This design was run with a modified .lib file in place of the original IHP SG13G2 PDK's. Gate delays, capacitances and power were changed (see the excerpt below), so these are not the results of the original IHP SG13G2. The PDK's .lef, .gds and wire RC files are unchanged.

===== src/rtl/matmul_pkg.sv =====
// Shared types and sizing helpers for the matmul engine.
package matmul_pkg;

  typedef enum logic [2:0] {IDLE, MAC, DRAIN, WRITE, DONE} state_t;

  // Address/counter width for a given depth, never narrower than one bit.
  function automatic int addr_w(input int depth);
    return (depth > 1) ? $clog2(depth) : 1;
  endfunction

  function automatic int acc_w(input int data_width, input int n);
    return 2 * data_width + $clog2(n);
  endfunction

  function automatic int max2(input int a, input int b);
    return (a > b) ? a : b;
  endfunction

endpackage


===== src/rtl/matmul_sp_ram.sv =====
// Single write port, single synchronous read port RAM; contents are never cleared.
module matmul_sp_ram
  import matmul_pkg::*;
#(
  parameter int W     = 8,
  parameter int DEPTH = 64,
  localparam int AW   = addr_w(DEPTH)
) (
  input  logic          clk,
  input  logic          we,
  input  logic [AW-1:0] waddr,
  input  logic [W-1:0]  wdata,
  input  logic [AW-1:0] raddr,
  output logic [W-1:0]  rdata
);

  logic [W-1:0] mem [DEPTH];

  // Writes past the last word are dropped when DEPTH is not a power of two.
  always_ff @(posedge clk) begin
    if (we && (int'(waddr) < DEPTH)) begin
      mem[waddr] <= wdata;
    end
    rdata <= mem[raddr];
  end

endmodule


===== src/rtl/matmul_engine.sv =====
// Self-sequencing unsigned C = A * B engine with internal A/B/C RAMs.
// Define MATMUL_SAT_EN to saturate read-back results instead of truncating them.
module matmul_engine
  import matmul_pkg::*;
#(
  parameter int DATA_WIDTH = 8,
  parameter int M          = 8,
  parameter int N          = 8,
  parameter int P          = 8,
  localparam int ACC_W     = acc_w(DATA_WIDTH, N),
  localparam int AW        = addr_w(max2(M * N, N * P)),
  localparam int CAW       = addr_w(M * P),
  localparam int SW        = addr_w(ACC_W)
) (
  input  logic                  clk,
  input  logic                  rst,
  input  logic                  ld_valid,
  input  logic                  ld_sel,
  input  logic [AW-1:0]         ld_addr,
  input  logic [DATA_WIDTH-1:0] ld_data,
  output logic                  ld_ready,
  input  logic                  start,
  output logic                  busy,
  output logic                  done,
  input  logic                  rd_en,
  input  logic [CAW-1:0]        rd_addr,
  input  logic [SW-1:0]         shift_cnt,
  output logic [DATA_WIDTH-1:0] rd_data,
  output logic                  rd_valid
);

  localparam int AAW = addr_w(M * N);
  localparam int BAW = addr_w(N * P);
  localparam int IW  = addr_w(M);
  localparam int JW  = addr_w(P);
  localparam int KW  = addr_w(N);

  state_t state, state_nxt;

  logic [IW-1:0]           i;
  logic [JW-1:0]           j;
  logic [KW-1:0]           k;
  logic [AAW-1:0]          a_ptr, a_row;
  logic [BAW-1:0]          b_ptr;
  logic [CAW-1:0]          c_ptr;
  logic [ACC_W-1:0]        acc;
  logic                    prod_vld;
  logic [DATA_WIDTH-1:0]   a_q, b_q;
  logic [ACC_W-1:0]        c_q;
  logic [2*DATA_WIDTH-1:0] product;
  logic [SW-1:0]           shift_q;
  logic [DATA_WIDTH-1:0]   narrowed;
  logic                    last_k, last_elem, a_we, b_we, c_we;

  assign busy      = (state == MAC) || (state == DRAIN) || (state == WRITE);
  assign ld_ready  = !busy;
  assign last_k    = (k == KW'(N - 1));
  assign last_elem = (i == IW'(M - 1)) && (j == JW'(P - 1));
  assign a_we      = ld_valid && !busy && !ld_sel && (int'(ld_addr) < M * N);
  assign b_we      = ld_valid && !busy &&  ld_sel && (int'(ld_addr) < N * P);
  assign c_we      = (state == WRITE);
  assign product   = {{DATA_WIDTH{1'b0}}, a_q} * {{DATA_WIDTH{1'b0}}, b_q};

  matmul_sp_ram #(.W(DATA_WIDTH), .DEPTH(M * N)) u_ram_a (
    .clk(clk), .we(a_we), .waddr(ld_addr[AAW-1:0]), .wdata(ld_data),
    .raddr(a_ptr), .rdata(a_q)
  );

  matmul_sp_ram #(.W(DATA_WIDTH), .DEPTH(N * P)) u_ram_b (
    .clk(clk), .we(b_we), .waddr(ld_addr[BAW-1:0]), .wdata(ld_data),
    .raddr(b_ptr), .rdata(b_q)
  );

  matmul_sp_ram #(.W(ACC_W), .DEPTH(M * P)) u_ram_c (
    .clk(clk), .we(c_we), .waddr(c_ptr), .wdata(acc),
    .raddr(rd_addr), .rdata(c_q)
  );

  always_ff @(posedge clk) begin
    if (rst) state <= IDLE;
    else     state <= state_nxt;
  end

  always_comb begin
    state_nxt = state;
    case (state)
      IDLE:    if (start) state_nxt = MAC;
      MAC:     if (last_k) state_nxt = DRAIN;
      DRAIN:   state_nxt = WRITE;
      WRITE:   state_nxt = last_elem ? DONE : MAC;
      DONE:    state_nxt = IDLE;
      default: state_nxt = IDLE;
    endcase
  end

  // Pointers walk A along a row and B down a column; the RAM read issued in
  // MAC lands a cycle later, hence the delayed prod_vld. done is registered
  // off the DONE state so it appears in the cycle after DONE.
  always_ff @(posedge clk) begin
    if (rst) begin
      i        <= '0;
      j        <= '0;
      k        <= '0;
      a_ptr    <= '0;
      a_row    <= '0;
      b_ptr    <= '0;
      c_ptr    <= '0;
      acc      <= '0;
      prod_vld <= 1'b0;
      done     <= 1'b0;
    end else begin
      done     <= (state == DONE);
      prod_vld <= (state == MAC);
      if (prod_vld) acc <= acc + ACC_W'(product);
      case (state)
        IDLE: begin
          if (start) begin
            i     <= '0;
            j     <= '0;
            k     <= '0;
            a_ptr <= '0;
            a_row <= '0;
            b_ptr <= '0;
            c_ptr <= '0;
            acc   <= '0;
          end
        end
        MAC: begin
          a_ptr <= a_ptr + AAW'(1);
          b_ptr <= b_ptr + BAW'(P);
          k     <= k + KW'(1);
        end
        WRITE: begin
          acc   <= '0;
          k     <= '0;
          c_ptr <= c_ptr + CAW'(1);
          if (j == JW'(P - 1)) begin
            j     <= '0;
            i     <= i + IW'(1);
            a_row <= a_ptr;
            b_ptr <= '0;
          end else begin
            j     <= j + JW'(1);
            a_ptr <= a_row;
            b_ptr <= BAW'(j) + BAW'(1);
          end
        end
        default: ;
      endcase
    end
  end

  always_ff @(posedge clk) begin
    if (rst) begin
      rd_valid <= 1'b0;
      shift_q  <= '0;
    end else begin
      rd_valid <= rd_en;
      if (rd_en) shift_q <= shift_cnt;
    end
  end

`ifdef MATMUL_SAT_EN
  logic [ACC_W-1:0] shifted;
  assign shifted  = c_q >> shift_q;
  assign narrowed = (|shifted[ACC_W-1:DATA_WIDTH]) ? '1 : shifted[DATA_WIDTH-1:0];
`else
  assign narrowed = DATA_WIDTH'(c_q >> shift_q);
`endif

  assign rd_data = rd_valid ? narrowed : '0;

endmodule


===== config.mk =====
export PLATFORM = ihp-sg13g2
export DESIGN_NAME = matmul_engine
export DESIGN_NICKNAME = d
export VERILOG_FILES = /design/src/rtl/matmul_pkg.sv /design/src/rtl/matmul_sp_ram.sv /design/src/rtl/matmul_engine.sv
export SDC_FILE = /design/constraint.sdc
export NUM_CORES = 2
export LEC_CHECK = 0
export ABC_CLOCK_PERIOD_IN_PS = 5600
export BUFFER_PORTS_ARGS = -buffer_cell sg13g2_buf_4
export CORE_MARGIN = 35
export CORE_UTILIZATION = 45
export DETAILED_ROUTE_END_ITERATION = 8
export GPL_TIMING_DRIVEN = 1
export LIB_FILES = /design/modified/sg13g2_stdcell_typ_1p20V_25C.lib
export SYNTH_ARGS = -nofsm -noshare
export SYNTH_HDL_FRONTEND = slang
export SYNTH_SLANG_ARGS = --single-unit

===== constraint.sdc =====
create_clock -name clk -period 5.6 [get_ports clk]
set_input_delay 0.56 -clock clk [delete_from_list [all_inputs] [get_ports clk]]
set_output_delay 0.56 -clock clk [all_outputs]
set_load 0.03 [all_outputs]

===== ihp-sg13g2_excerpts/config.mk =====
# From ihp-sg13g2/config.mk (excerpt)
# A value set with ?= is a default, which the design's own settings replace.
export DONT_USE_CELLS += \
sg13g2_lgcp_1 \
sg13g2_sighold \
sg13g2_slgcp_1 \
sg13g2_dfrbp_2
export IO_PLACER_V ?= Metal2
export IO_PLACER_H ?= Metal3
export CORE_MARGIN ?= 17.5
export PLACE_DENSITY ?= 0.65
export MIN_ROUTING_LAYER    ?= Metal2
export MAX_ROUTING_LAYER    ?= Metal5

===== ihp-sg13g2_excerpts/tech.lef =====
# From ihp-sg13g2/lef/sg13g2_tech.lef (excerpt)
LAYER Metal1
  TYPE ROUTING ;
  DIRECTION HORIZONTAL ;
  PITCH 0.42 ;
  WIDTH 0.16 ;
END Metal1
LAYER Metal2
  TYPE ROUTING ;
  DIRECTION VERTICAL ;
  PITCH 0.48 ;
  WIDTH 0.20 ;
END Metal2
LAYER Metal3
  TYPE ROUTING ;
  DIRECTION HORIZONTAL ;
  PITCH 0.42 ;
  WIDTH 0.20 ;
END Metal3
LAYER Metal4
  TYPE ROUTING ;
  DIRECTION VERTICAL ;
  PITCH 0.48 ;
  WIDTH 0.20 ;
END Metal4
LAYER Metal5
  TYPE ROUTING ;
  DIRECTION HORIZONTAL ;
  PITCH 0.42 ;
  WIDTH 0.20 ;
END Metal5
# From ihp-sg13g2/lef/sg13g2_stdcell.lef (excerpt)
SITE CoreSite
  CLASS CORE ;
  SIZE 0.48 BY 3.78 ;
END CoreSite

===== ihp-sg13g2_excerpts/setRC.tcl =====
# From ihp-sg13g2/setRC.tcl (excerpt)
# Resistance in kohm and capacitance in pF, per um of wire. Final timing uses extracted values instead.
set_layer_rc -layer Metal2 -resistance 2.53519E-03 -capacitance 1.69121E-04
set_layer_rc -layer Metal3 -resistance 1.54329E-03 -capacitance 1.82832E-04
set_layer_rc -layer Metal4 -resistance 6.31424E-04 -capacitance 1.66454E-04
set_layer_rc -layer Metal5 -resistance 6.84051E-04 -capacitance 8.57431E-05
set_wire_rc -signal -resistance 2.07259E-03 -capacitance 1.73072E-04
set_wire_rc -clock -resistance 2.48603E-03 -capacitance 1.44812E-04

===== ihp-sg13g2_excerpts/modified/cells.lib =====
/* modified .lib: these are not the original PDK's values */
/* An excerpt, not the whole library; the values are the modified ones that the flow read. It holds,
   for a selection of cell families, the type with the most instances after synthesis. Some cells of
   the worst setup path after layout are included. Some of that path's arcs have their delay table,
   with only the index points near the path's slews and loads. Of an arc's conditions, only those
   that set its delay on the path are kept. Further tables are examples, with their first few index
   points only. Other cells, attributes and tables are omitted. */
/* /design/modified/sg13g2_stdcell_typ_1p20V_25C.lib (modified) */
library (sg13g2_stdcell_typ_1p20V_25C) {
  delay_model : table_lookup;
  capacitive_load_unit (1,pf);
  leakage_power_unit : "1pW";
  time_unit : "1ns";
  voltage_unit : "1V";
  nom_voltage : 1.2;
  power_lut_template (POWER_7x7ds1) {
    variable_1 : input_transition_time;
    variable_2 : total_output_net_capacitance;
  }
  lu_table_template (TIMING_DELAY_7x7ds1) {
    variable_1 : input_net_transition;
    variable_2 : total_output_net_capacitance;
  }
  power_lut_template (passive_POWER_7x1ds1) {
    variable_1 : input_transition_time;
  }
  cell (sg13g2_a21o_1) {
    area : 12.7008;
    pin (X) {
      direction : "output";
      function : "((A1*A2)+B1)";
      max_capacitance : 0.3;
      timing () {
        related_pin : "B1";
        timing_sense : positive_unate;
        timing_type : combinational;
        when : "(A1 * !A2)";
        cell_fall (TIMING_DELAY_7x7ds1) {
          index_1 ("0.0186, 0.0966, 0.174");
          index_2 ("0.001, 0.0234, 0.039");
          values ( \
            "0.091943, 0.157848, 0.194515", \
            "0.125001, 0.191286, 0.228277", \
            "0.149081, 0.216915, 0.254103" \
          );
        }
      }
    }
    pin (A1) {
      direction : "input";
      capacitance : 0.00298934;
      rise_capacitance : 0.00298098;
      fall_capacitance : 0.00299771;
    }
    pin (A2) {
      direction : "input";
      capacitance : 0.00308807;
      rise_capacitance : 0.00313653;
      fall_capacitance : 0.00303961;
    }
    pin (B1) {
      direction : "input";
      capacitance : 0.00289479;
      rise_capacitance : 0.00296556;
      fall_capacitance : 0.00282404;
    }
  }
  cell (sg13g2_a21oi_1) {
    area : 9.072;
    cell_leakage_power : 59.528;
    pin (Y) {
      direction : "output";
      function : "!((A1*A2)+B1)";
      max_capacitance : 0.3;
    }
    pin (A1) {
      direction : "input";
      capacitance : 0.00331531;
      rise_capacitance : 0.00328451;
      fall_capacitance : 0.00334611;
    }
    pin (A2) {
      direction : "input";
      capacitance : 0.00335444;
      rise_capacitance : 0.0034054;
      fall_capacitance : 0.00330348;
    }
    pin (B1) {
      direction : "input";
      capacitance : 0.00316612;
      rise_capacitance : 0.00324368;
      fall_capacitance : 0.00308857;
    }
  }
  cell (sg13g2_and2_1) {
    area : 9.072;
    cell_leakage_power : 90.8226;
    pin (X) {
      direction : "output";
      function : "(A*B)";
      max_capacitance : 0.3;
      timing () {
        related_pin : "A";
        timing_sense : positive_unate;
        timing_type : combinational;
        cell_rise (TIMING_DELAY_7x7ds1) {
          index_1 ("0.0186, 0.0966");
          index_2 ("0.001, 0.0234");
          values ( \
            "0.0503861, 0.102662", \
            "0.0748503, 0.127866" \
          );
        }
      }
    }
    pin (A) {
      direction : "input";
      capacitance : 0.00353416;
      rise_capacitance : 0.00353667;
      fall_capacitance : 0.00353163;
    }
    pin (B) {
      direction : "input";
      capacitance : 0.00352521;
      rise_capacitance : 0.0035994;
      fall_capacitance : 0.00345101;
    }
  }
  cell (sg13g2_buf_1) {
    area : 7.2576;
    cell_leakage_power : 50.7458;
    pin (X) {
      direction : "output";
      function : "A";
      max_capacitance : 0.3;
      timing () {
        related_pin : "A";
        timing_sense : positive_unate;
        timing_type : combinational;
        cell_rise (TIMING_DELAY_7x7ds1) {
          index_1 ("0.0186, 0.0966");
          index_2 ("0.0648, 0.108");
          values ( \
            "0.189272, 0.287795", \
            "0.217046, 0.31572" \
          );
        }
      }
      internal_power () {
        related_pin : "A";
        rise_power (POWER_7x7ds1) {
          index_1 ("0.0186, 0.0966, 0.174");
          index_2 ("0.001, 0.0234");
          values ( \
            "0.00622872, 0.00667562", \
            "0.00593292, 0.00629923", \
            "0.00597433, 0.00624305" \
          );
        }
      }
    }
    pin (A) {
      direction : "input";
      capacitance : 0.00276134;
      rise_capacitance : 0.00279713;
      fall_capacitance : 0.00272554;
    }
  }
  cell (sg13g2_dfrbpq_1) {
    area : 48.9888;
    cell_leakage_power : 255.258;
    pin (Q) {
      direction : "output";
      function : "IQ";
      max_capacitance : 0.3;
      timing () {
        related_pin : "CLK";
        timing_sense : non_unate;
        timing_type : rising_edge;
        cell_rise (TIMING_DELAY_7x7ds1) {
          index_1 ("0.0186, 0.0966, 0.174");
          index_2 ("0.001, 0.0234, 0.039, 0.0648");
          values ( \
            "0.131302, 0.186107, 0.222492, 0.282863", \
            "0.162862, 0.21815, 0.254633, 0.314703", \
            "0.184424, 0.23961, 0.276084, 0.336144" \
          );
        }
      }
    }
    pin (CLK) {
      direction : "input";
      capacitance : 0.00296356;
      rise_capacitance : 0.0031772;
      fall_capacitance : 0.0027143;
      internal_power () {
        rise_power (passive_POWER_7x1ds1) {
          index_1 ("0.0186, 0.0966");
          values ( \
            "0.0181168, 0.0174832" \
          );
        }
      }
    }
    pin (D) {
      direction : "input";
      capacitance : 0.00151899;
      rise_capacitance : 0.0015082;
      fall_capacitance : 0.0015298;
    }
    pin (RESET_B) {
      direction : "input";
      capacitance : 0.00544273;
      rise_capacitance : 0.00545335;
      fall_capacitance : 0.00543387;
    }
    ff (IQ,IQN) {
      clear : "RESET_B'";
      clocked_on : "CLK";
      next_state : "D";
    }
  }
  cell (sg13g2_inv_1) {
    area : 5.4432;
    cell_leakage_power : 21.4211;
    pin (Y) {
      direction : "output";
      function : "!(A)";
      max_capacitance : 0.3;
      timing () {
        related_pin : "A";
        timing_sense : negative_unate;
        timing_type : combinational;
        cell_rise (TIMING_DELAY_7x7ds1) {
          index_1 ("0.0186, 0.0966, 0.174");
          index_2 ("0.001, 0.0234, 0.039");
          values ( \
            "0.0143953, 0.0594278, 0.0896959", \
            "0.0278834, 0.0891653, 0.120639", \
            "0.0346215, 0.112721, 0.147866" \
          );
        }
      }
    }
    pin (A) {
      direction : "input";
      capacitance : 0.00338359;
      rise_capacitance : 0.00344466;
      fall_capacitance : 0.00332254;
    }
  }
  cell (sg13g2_mux2_1) {
    area : 18.144;
    cell_leakage_power : 120.706;
    pin (X) {
      direction : "output";
      function : "(!S*A0)+(S*A1)";
      max_capacitance : 0.3;
      timing () {
        related_pin : "S";
        timing_sense : negative_unate;
        timing_type : combinational;
        when : "(A0 * !A1)";
        cell_rise (TIMING_DELAY_7x7ds1) {
          index_1 ("0.0186, 0.0966, 0.174");
          index_2 ("0.001, 0.0234, 0.039");
          values ( \
            "0.0901384, 0.144147, 0.17822", \
            "0.116113, 0.170203, 0.204287", \
            "0.132267, 0.186337, 0.220359" \
          );
        }
      }
      internal_power () {
        related_pin : "S";
        rise_power (POWER_7x7ds1) {
          index_1 ("0.0186, 0.0966, 0.174");
          index_2 ("0.001, 0.0234");
          values ( \
            "0.0100752, 0.0104977", \
            "0.00997383, 0.0103749", \
            "0.0099392, 0.0102617" \
          );
        }
      }
    }
    pin (A0) {
      direction : "input";
      capacitance : 0.00347569;
      rise_capacitance : 0.00352876;
      fall_capacitance : 0.0034226;
    }
    pin (A1) {
      direction : "input";
      capacitance : 0.00360576;
      rise_capacitance : 0.00365862;
      fall_capacitance : 0.0035529;
    }
    pin (S) {
      direction : "input";
      capacitance : 0.00631289;
      rise_capacitance : 0.00637074;
      fall_capacitance : 0.00625504;
    }
  }
  cell (sg13g2_nand2_1) {
    area : 7.2576;
    cell_leakage_power : 28.436;
    pin (Y) {
      direction : "output";
      function : "!(A*B)";
      max_capacitance : 0.3;
    }
    pin (A) {
      direction : "input";
      capacitance : 0.00282821;
      rise_capacitance : 0.00286909;
      fall_capacitance : 0.00278734;
    }
    pin (B) {
      direction : "input";
      capacitance : 0.00291856;
      rise_capacitance : 0.00303411;
      fall_capacitance : 0.002803;
    }
  }
  cell (sg13g2_nand3_1) {
    area : 9.072;
    pin (Y) {
      direction : "output";
      function : "!(A*B*C)";
      max_capacitance : 0.3;
      timing () {
        related_pin : "A";
        timing_sense : negative_unate;
        timing_type : combinational;
        cell_fall (TIMING_DELAY_7x7ds1) {
          index_1 ("0.0186, 0.0966, 0.174");
          index_2 ("0.001, 0.0234, 0.039");
          values ( \
            "0.0325079, 0.13338, 0.202246", \
            "0.0513712, 0.16064, 0.229899", \
            "0.0633686, 0.186723, 0.257353" \
          );
        }
      }
    }
    pin (A) {
      direction : "input";
      capacitance : 0.00282217;
      rise_capacitance : 0.00285743;
      fall_capacitance : 0.00278692;
    }
    pin (B) {
      direction : "input";
      capacitance : 0.0029493;
      rise_capacitance : 0.00305261;
      fall_capacitance : 0.00284599;
    }
    pin (C) {
      direction : "input";
      capacitance : 0.00291959;
      rise_capacitance : 0.00303825;
      fall_capacitance : 0.00280093;
    }
  }
  cell (sg13g2_nor2_1) {
    area : 7.2576;
    cell_leakage_power : 53.9003;
    pin (Y) {
      direction : "output";
      function : "!(A+B)";
      max_capacitance : 0.3;
      timing () {
        related_pin : "A";
        timing_sense : negative_unate;
        timing_type : combinational;
        cell_rise (TIMING_DELAY_7x7ds1) {
          index_1 ("0.0186, 0.0966, 0.174");
          index_2 ("0.001, 0.0234");
          values ( \
            "0.0293635, 0.121042", \
            "0.0459274, 0.142828", \
            "0.0549276, 0.161837" \
          );
        }
      }
    }
    pin (A) {
      direction : "input";
      capacitance : 0.00398329;
      rise_capacitance : 0.00394596;
      fall_capacitance : 0.00402063;
    }
    pin (B) {
      direction : "input";
      capacitance : 0.00382397;
      rise_capacitance : 0.00392053;
      fall_capacitance : 0.0037274;
    }
  }
  cell (sg13g2_o21ai_1) {
    area : 9.072;
    cell_leakage_power : 45.5904;
    pin (Y) {
      direction : "output";
      function : "!((A1+A2)*B1)";
      max_capacitance : 0.3;
      timing () {
        related_pin : "B1";
        timing_sense : negative_unate;
        timing_type : combinational;
        when : "(!A1 * A2)";
        cell_rise (TIMING_DELAY_7x7ds1) {
          index_1 ("0.0186, 0.0966, 0.174");
          index_2 ("0.001, 0.0234, 0.039");
          values ( \
            "0.0233281, 0.0924381, 0.138974", \
            "0.0444929, 0.131058, 0.178606", \
            "0.0556359, 0.163271, 0.214713" \
          );
        }
      }
    }
    pin (A1) {
      direction : "input";
      capacitance : 0.00468645;
      rise_capacitance : 0.00481521;
      fall_capacitance : 0.0045577;
    }
    pin (A2) {
      direction : "input";
      capacitance : 0.00464343;
      rise_capacitance : 0.00490328;
      fall_capacitance : 0.00438359;
    }
    pin (B1) {
      direction : "input";
      capacitance : 0.00446139;
      rise_capacitance : 0.00458647;
      fall_capacitance : 0.0043363;
    }
  }
  cell (sg13g2_or2_1) {
    area : 9.072;
    cell_leakage_power : 83.8734;
    pin (X) {
      direction : "output";
      function : "(A+B)";
      max_capacitance : 0.3;
      timing () {
        related_pin : "A";
        timing_sense : positive_unate;
        timing_type : combinational;
        cell_rise (TIMING_DELAY_7x7ds1) {
          index_1 ("0.0186, 0.0966");
          index_2 ("0.001, 0.0234");
          values ( \
            "0.0603124, 0.130905", \
            "0.100078, 0.17123" \
          );
        }
      }
    }
    pin (A) {
      direction : "input";
      capacitance : 0.00316;
      rise_capacitance : 0.0031479;
      fall_capacitance : 0.00317208;
    }
    pin (B) {
      direction : "input";
      capacitance : 0.00294031;
      rise_capacitance : 0.00300667;
      fall_capacitance : 0.00287395;
    }
  }
  cell (sg13g2_tiehi) {
    area : 7.2576;
    cell_leakage_power : 28.4524;
    pin (L_HI) {
      direction : "output";
      function : "1";
    }
  }
  cell (sg13g2_xnor2_1) {
    area : 14.5152;
    cell_leakage_power : 134.389;
    pin (Y) {
      direction : "output";
      function : "!(A^B)";
      max_capacitance : 0.3;
      timing () {
        related_pin : "B";
        timing_sense : non_unate;
        timing_type : combinational;
        cell_rise (TIMING_DELAY_7x7ds1) {
          index_1 ("0.0966, 0.174, 0.3294");
          index_2 ("0.001, 0.0234");
          values ( \
            "0.0528074, 0.151356", \
            "0.065231, 0.175348", \
            "0.0820456, 0.217349" \
          );
        }
      }
    }
    pin (A) {
      direction : "input";
      capacitance : 0.00550935;
      rise_capacitance : 0.00554188;
      fall_capacitance : 0.00547683;
    }
    pin (B) {
      direction : "input";
      capacitance : 0.00498654;
      rise_capacitance : 0.00500742;
      fall_capacitance : 0.00496567;
    }
  }
}

(results with the modified .lib)
* Use of the excerpt's cells after synthesis *
instances and area
  cell                           count  area of all instances (sq um)
  dfrbpq_1                       2335   114388.8
  mux2_1                         2248   40787.7
  buf_1                          885    6423.0
  nand2_1                        355    2576.4
  nor2_1                         200    1451.5
  o21ai_1                        198    1796.3
  a21oi_1                        146    1324.5
  xnor2_1                        97     1408.0
  inv_1                          47     255.8
  nand3_1                        45     408.2
  and2_1                         43     390.1
  or2_1                          24     217.7
  a21o_1                         16     203.2
  tiehi                          1      7.3
  types not in the excerpt (20)  1033   30172.0
  all cells                      7673   201810.6

* Slew, load and delay along the final worst setup path *
Loads are pin plus wire capacitance. Wire resistance can move a delay away from a plain table lookup.

launch
  path kind = flip-flop to flip-flop
  clock arrival at the launching flip-flop = 0.3952 ns

arcs
  cell      pins      edge in and out  input wire delay (ns)  input slew (ns)  load (pF)  cell delay (ns)
  dfrbpq_1  CLK -> Q  rise -> rise     0.0000                 0.0215           0.0235     0.1874
  buf_1     A -> X    rise -> rise     0.0001                 0.0852           0.0714     0.2246
  a22oi_1   B1 -> Y   rise -> fall     0.0010                 0.2405           0.0169     0.1881
  o21ai_1   A2 -> Y   fall -> rise     0.0001                 0.1467           0.0088     0.1437
  nand3_1   A -> Y    rise -> fall     0.0001                 0.1180           0.0135     0.1176
  xnor2_1   B -> Y    fall -> rise     0.0002                 0.1045           0.0190     0.1342
  a221oi_1  A2 -> Y   rise -> fall     0.0002                 0.1301           0.0052     0.1211
  a21o_1    B1 -> X   fall -> fall     0.0000                 0.0888           0.0060     0.1364
  a221oi_1  A2 -> Y   fall -> rise     0.0001                 0.0364           0.0172     0.2752
  nand2_2   B -> Y    rise -> fall     0.0003                 0.2770           0.0240     0.1175
  a221oi_1  A2 -> Y   fall -> rise     0.0003                 0.0829           0.0067     0.1982
  a21o_1    B1 -> X   rise -> rise     0.0001                 0.1522           0.0393     0.2197
  a221oi_1  B2 -> Y   rise -> fall     0.0011                 0.1701           0.0156     0.1770
  o21ai_1   B1 -> Y   fall -> rise     0.0002                 0.1450           0.0144     0.1111
  a22oi_1   A1 -> Y   rise -> fall     0.0002                 0.1538           0.0214     0.2023
  mux2_1    S -> X    fall -> rise     0.0002                 0.1644           0.0044     0.1386
  nand4_1   B -> Y    rise -> fall     0.0000                 0.0289           0.0069     0.0901
  mux2_1    S -> X    fall -> rise     0.0000                 0.0812           0.0030     0.1157

at the end point
  arrival = 3.2978 ns
  required time = 5.8916 ns
  path slack = 2.5938 ns

(results with the modified .lib)
==> impl_results.md <==
* Status: finished with violations
* Failing checks: fanout limit
* Minimum clock period at 3.01 ns
* RSZ-0062 raised after global routing: false
* Overall Global Routing Usage at 0.0905
* Pwr Total at 57100 uW
* # diodes at 0
* # setup viols final at 0
* Worst path arrival time at 3.30 ns
* Most common cell on crit path: a221oi_1
* Std-Cell Rows at 176
* Port Buf Inserts at 42
* Root buf cell: buf_16
* Startpoint types: flip-flop
* Final Cycle Share at 0.537
* Vias post-DR at 65.3k
* Synthesized instance count at 7673
* Crit path max fanout at 7
* Worst setup startpoint: acc[1]
* GRT overflow at 0
* Post-synthesis sequential area ratio at 0.567
* YS warnings at 1
* Worst-path clk slew at 0.02 ns
* Hold Path Depth at 2
* FMAX at 333 MHz
* Cell Pwr Density at 241 nW/um^2
* Worst path depth at 17
* Final hold violations at 0
* CP cell instances: buf_1 -> a22oi_1 -> o21ai_1 -> nand3_1 -> xnor2_1 -> a221oi_1 -> a21o_1 -> a221oi_1 -> nand2_2 -> a221oi_1 -> a21o_1 -> a221oi_1 -> o21ai_1 -> a22oi_1 -> mux2_1 -> nand4_1 -> mux2_1
* Worst Path Buf+Inv at 1
* Worst slew pin tran at 1.09 ns
* Slowest CP cell: a221oi_1
* GPL Wtd Cong at 0.473
* Drt first pass iters at 5
* Num CTS Buffers at 373
* Final #Nets at 10.4k
* PnR worst setup slack at 2.59 ns
* Layout Skew at 0.0190 ns
* Synthesized area per cell at 26.3 sq um
* Setup Buffers After CTS at 0
* CTS tree: done
* Leading area contributor after synthesis: dfrbpq_1
* DR iter-0 viols at 3016
* Wire per inst at 38.2 microns
* Tapcell Cnt at 0
* Core ar. at 445000 sq um
* Vias/cell at 6.30
* Largest net degree at the start of global routing at 17
* Clock tree buffer depth at 4
* P&R area growth vs syn at 17.3%
* Yosys reg bits at 2335
* Crit end category: flip-flop
* Max-fanout violation count at 1
* Share of cells above drive strength 1 at 0.0436
* Pleak at 7.19 uW
* Maximum Capacitance Violations at 0
* Slowest Stage Delay on Critical Path at 0.28 ns
* Synth area leaders: dfrbpq_1, mux2_1, mux4_1, buf_1, nand2_1
* Netlist cell types at 34
* Skew-Pair Late Insertion Delay at 0.40 ns
* Final Core Density at 0.531
* Crit path kind: flip-flop to flip-flop
* Detailed Place HPWL at 294000 microns
* Hold Buf Count CTS at 0
* Setup TNS at 0 ns
* Worst Reg-to-Reg Cells at 17
* Number of global-route vias before repair at 71.2k
* Starting density of the core at 0.453
* Worst vdd ir at 3.82 mV
* Post-synthesis cell area at 202000 sq um
* Full die area at 547000 sq um
* Synth top area share at 0.567
* Data required, critical path at 5.89 ns
* First-pass GRT wire length at 579000 microns
* Die width at 740 microns
* Hold Crit Start: u_ram_c.mem[10][10]
* FF-to-FF Start: acc[1]
* Slew Viols, Final at 0
* Die Y at 740 microns
* Residual DRC at 0
* Place WS at 2.65 ns
* Antenna Nets Post-Route at 0
* Total Wirelength at 396000 microns
* HP Class: flip-flop to flip-flop
* Ports at 43
* H-tree depth at 6
* Delay-heaviest family, CP: compound AO/OA/AOI/OAI gates
* Sink Count at 2335
* Slew HR at 0.565
* Initial antenna violation count at 7
* # resized after CTS at 0
==> cell type report <==
type / count / area [sq um]
Timing Repair Buffer: 899 / 6840
Multi-Input combinational cell: 4354 / 80000
Fill cell: 22400 / 209000
Tie cell: 2335 / 16900
Sequential cell: 2335 / 114000
Clock buffer: 402 / 18200
Inverter: 47 / 256
==> state kept, by name (all words and copies together) (netlist names) <==
name           flops
u_ram_a.rdata      8
u_ram_b.mem      512
state              3
u_ram_c.rdata     19
shift_q            5
j                  3
c_ptr              6
a_ptr              6
b_ptr              3
u_ram_a.mem      512
i                  3
u_ram_b.rdata      8
acc               19
u_ram_c.mem     1216
k                  3
prod_vld           1
a_row              6
done               1
rd_valid           1
==> worst paths after layout <==
kind	slack (ns)	endpoint
setup / recovery	2.59	acc[15]
hold / removal	0.24	u_ram_c.mem[10][10]
setup reg to reg	2.59	acc[15]
hold reg to reg	0.24	u_ram_c.mem[10][10]
==> through the flow <==
stage               cell area, sq um  instances  hold WS (ns)
floorplan                     219000      10000         0.221
global placement              218000       9970         0.228
detailed placement            218000       9970         0.232
CTS                           237000      10400         0.140
global route                  237000      10400         0.152
finish                        237000      10400         0.238
==> kinds of logic after synthesis <==
group                  count (synthesis)  share of synthesized area
multiplexers                        2937                      0.332
flip-flops                          2335                      0.567
buffers and inverters                983                     0.0367
AND/OR/NAND/NOR                      865                     0.0347
AO/OA/AOI/OAI                        418                     0.0200
XOR/XNOR                             134                    0.00964
other                                  1                  0.0000360
==> where the power goes <==
group	total, uW	switching, uW	internal, uW
clock network	17100	5710	11400
logic	1610	750	863
registers	38400	193	38200
==> layout by cell type, fill, tap and decap left out, drive strengths merged <==
cell / netlist / final
dfrbpq: 2335 / 2335
tiehi: 1 / 2335
mux2: 2248 / 2248
buf: 936 / 1301
mux4: 689 / 689
nand2: 356 / 356
nor2: 201 / 201
o21ai: 198 / 198
a21oi: 147 / 147
xnor2: 97 / 97
nor2b: 61 / 61
nand2b: 54 / 54
inv: 47 / 47
nand3: 45 / 45
and2: 43 / 43
a22oi: 38 / 38
xor2: 37 / 37
nor3: 30 / 30
or2: 24 / 24
a221oi: 19 / 19
a21o: 16 / 16
nand4: 16 / 16
and3: 11 / 11
nand3b: 9 / 9
nor4: 7 / 7
or3: 4 / 4
and4: 4 / 4
==> synth_stat cells <==
| master | number |
|---|---|
| buf_1 | 885 |
| and2_1 | 43 |
| buf_8 | 11 |
| nor3_1 | 30 |
| mux2_1 | 2248 |
| or2_1 | 24 |
| buf_16 | 1 |
| a21oi_2 | 1 |
| a21oi_1 | 146 |
| inv_1 | 47 |
| xnor2_1 | 97 |
| nand2_1 | 355 |
| o21ai_1 | 198 |
| nand2b_1 | 54 |
| and4_1 | 4 |
| nand2_2 | 1 |
| buf_2 | 26 |
| nand3b_1 | 9 |
| tiehi | 1 |
| mux4_1 | 689 |
| nor2_2 | 1 |
| nor2_1 | 200 |
| or3_1 | 4 |
| nor4_1 | 7 |
| nand3_1 | 45 |
| a221oi_1 | 19 |
| a22oi_1 | 38 |
| nor2b_1 | 61 |
| xor2_1 | 37 |
| a21o_1 | 16 |
| buf_4 | 13 |
| dfrbpq_1 | 2335 |
| nand4_1 | 16 |
| and3_1 | 11 |
==> routing by layer <==
metal   track usage  share of wire  wire length [microns]  up-vias
Metal1            -              -                      -    33400
Metal4     0.000719          0.014                   5670       16
Metal3        0.149           0.45                 177000      811
Metal2        0.218           0.54                 213000    31100
Metal5            0        0.00034                    134        -
==> worst register-to-register path: stages, from the launching register on <==
cell,delay [ns]
dfrbpq_1,0.19
buf_1,0.22
a22oi_1,0.19
o21ai_1,0.14
nand3_1,0.12
xnor2_1,0.13
a221oi_1,0.12
a21o_1,0.14
a221oi_1,0.28
nand2_2,0.12
a221oi_1,0.20
a21o_1,0.22
a221oi_1,0.18
o21ai_1,0.11
a22oi_1,0.20
mux2_1,0.14
nand4_1,0.09
mux2_1,0.12
Note: power is estimated with default switching activity, not from simulation.
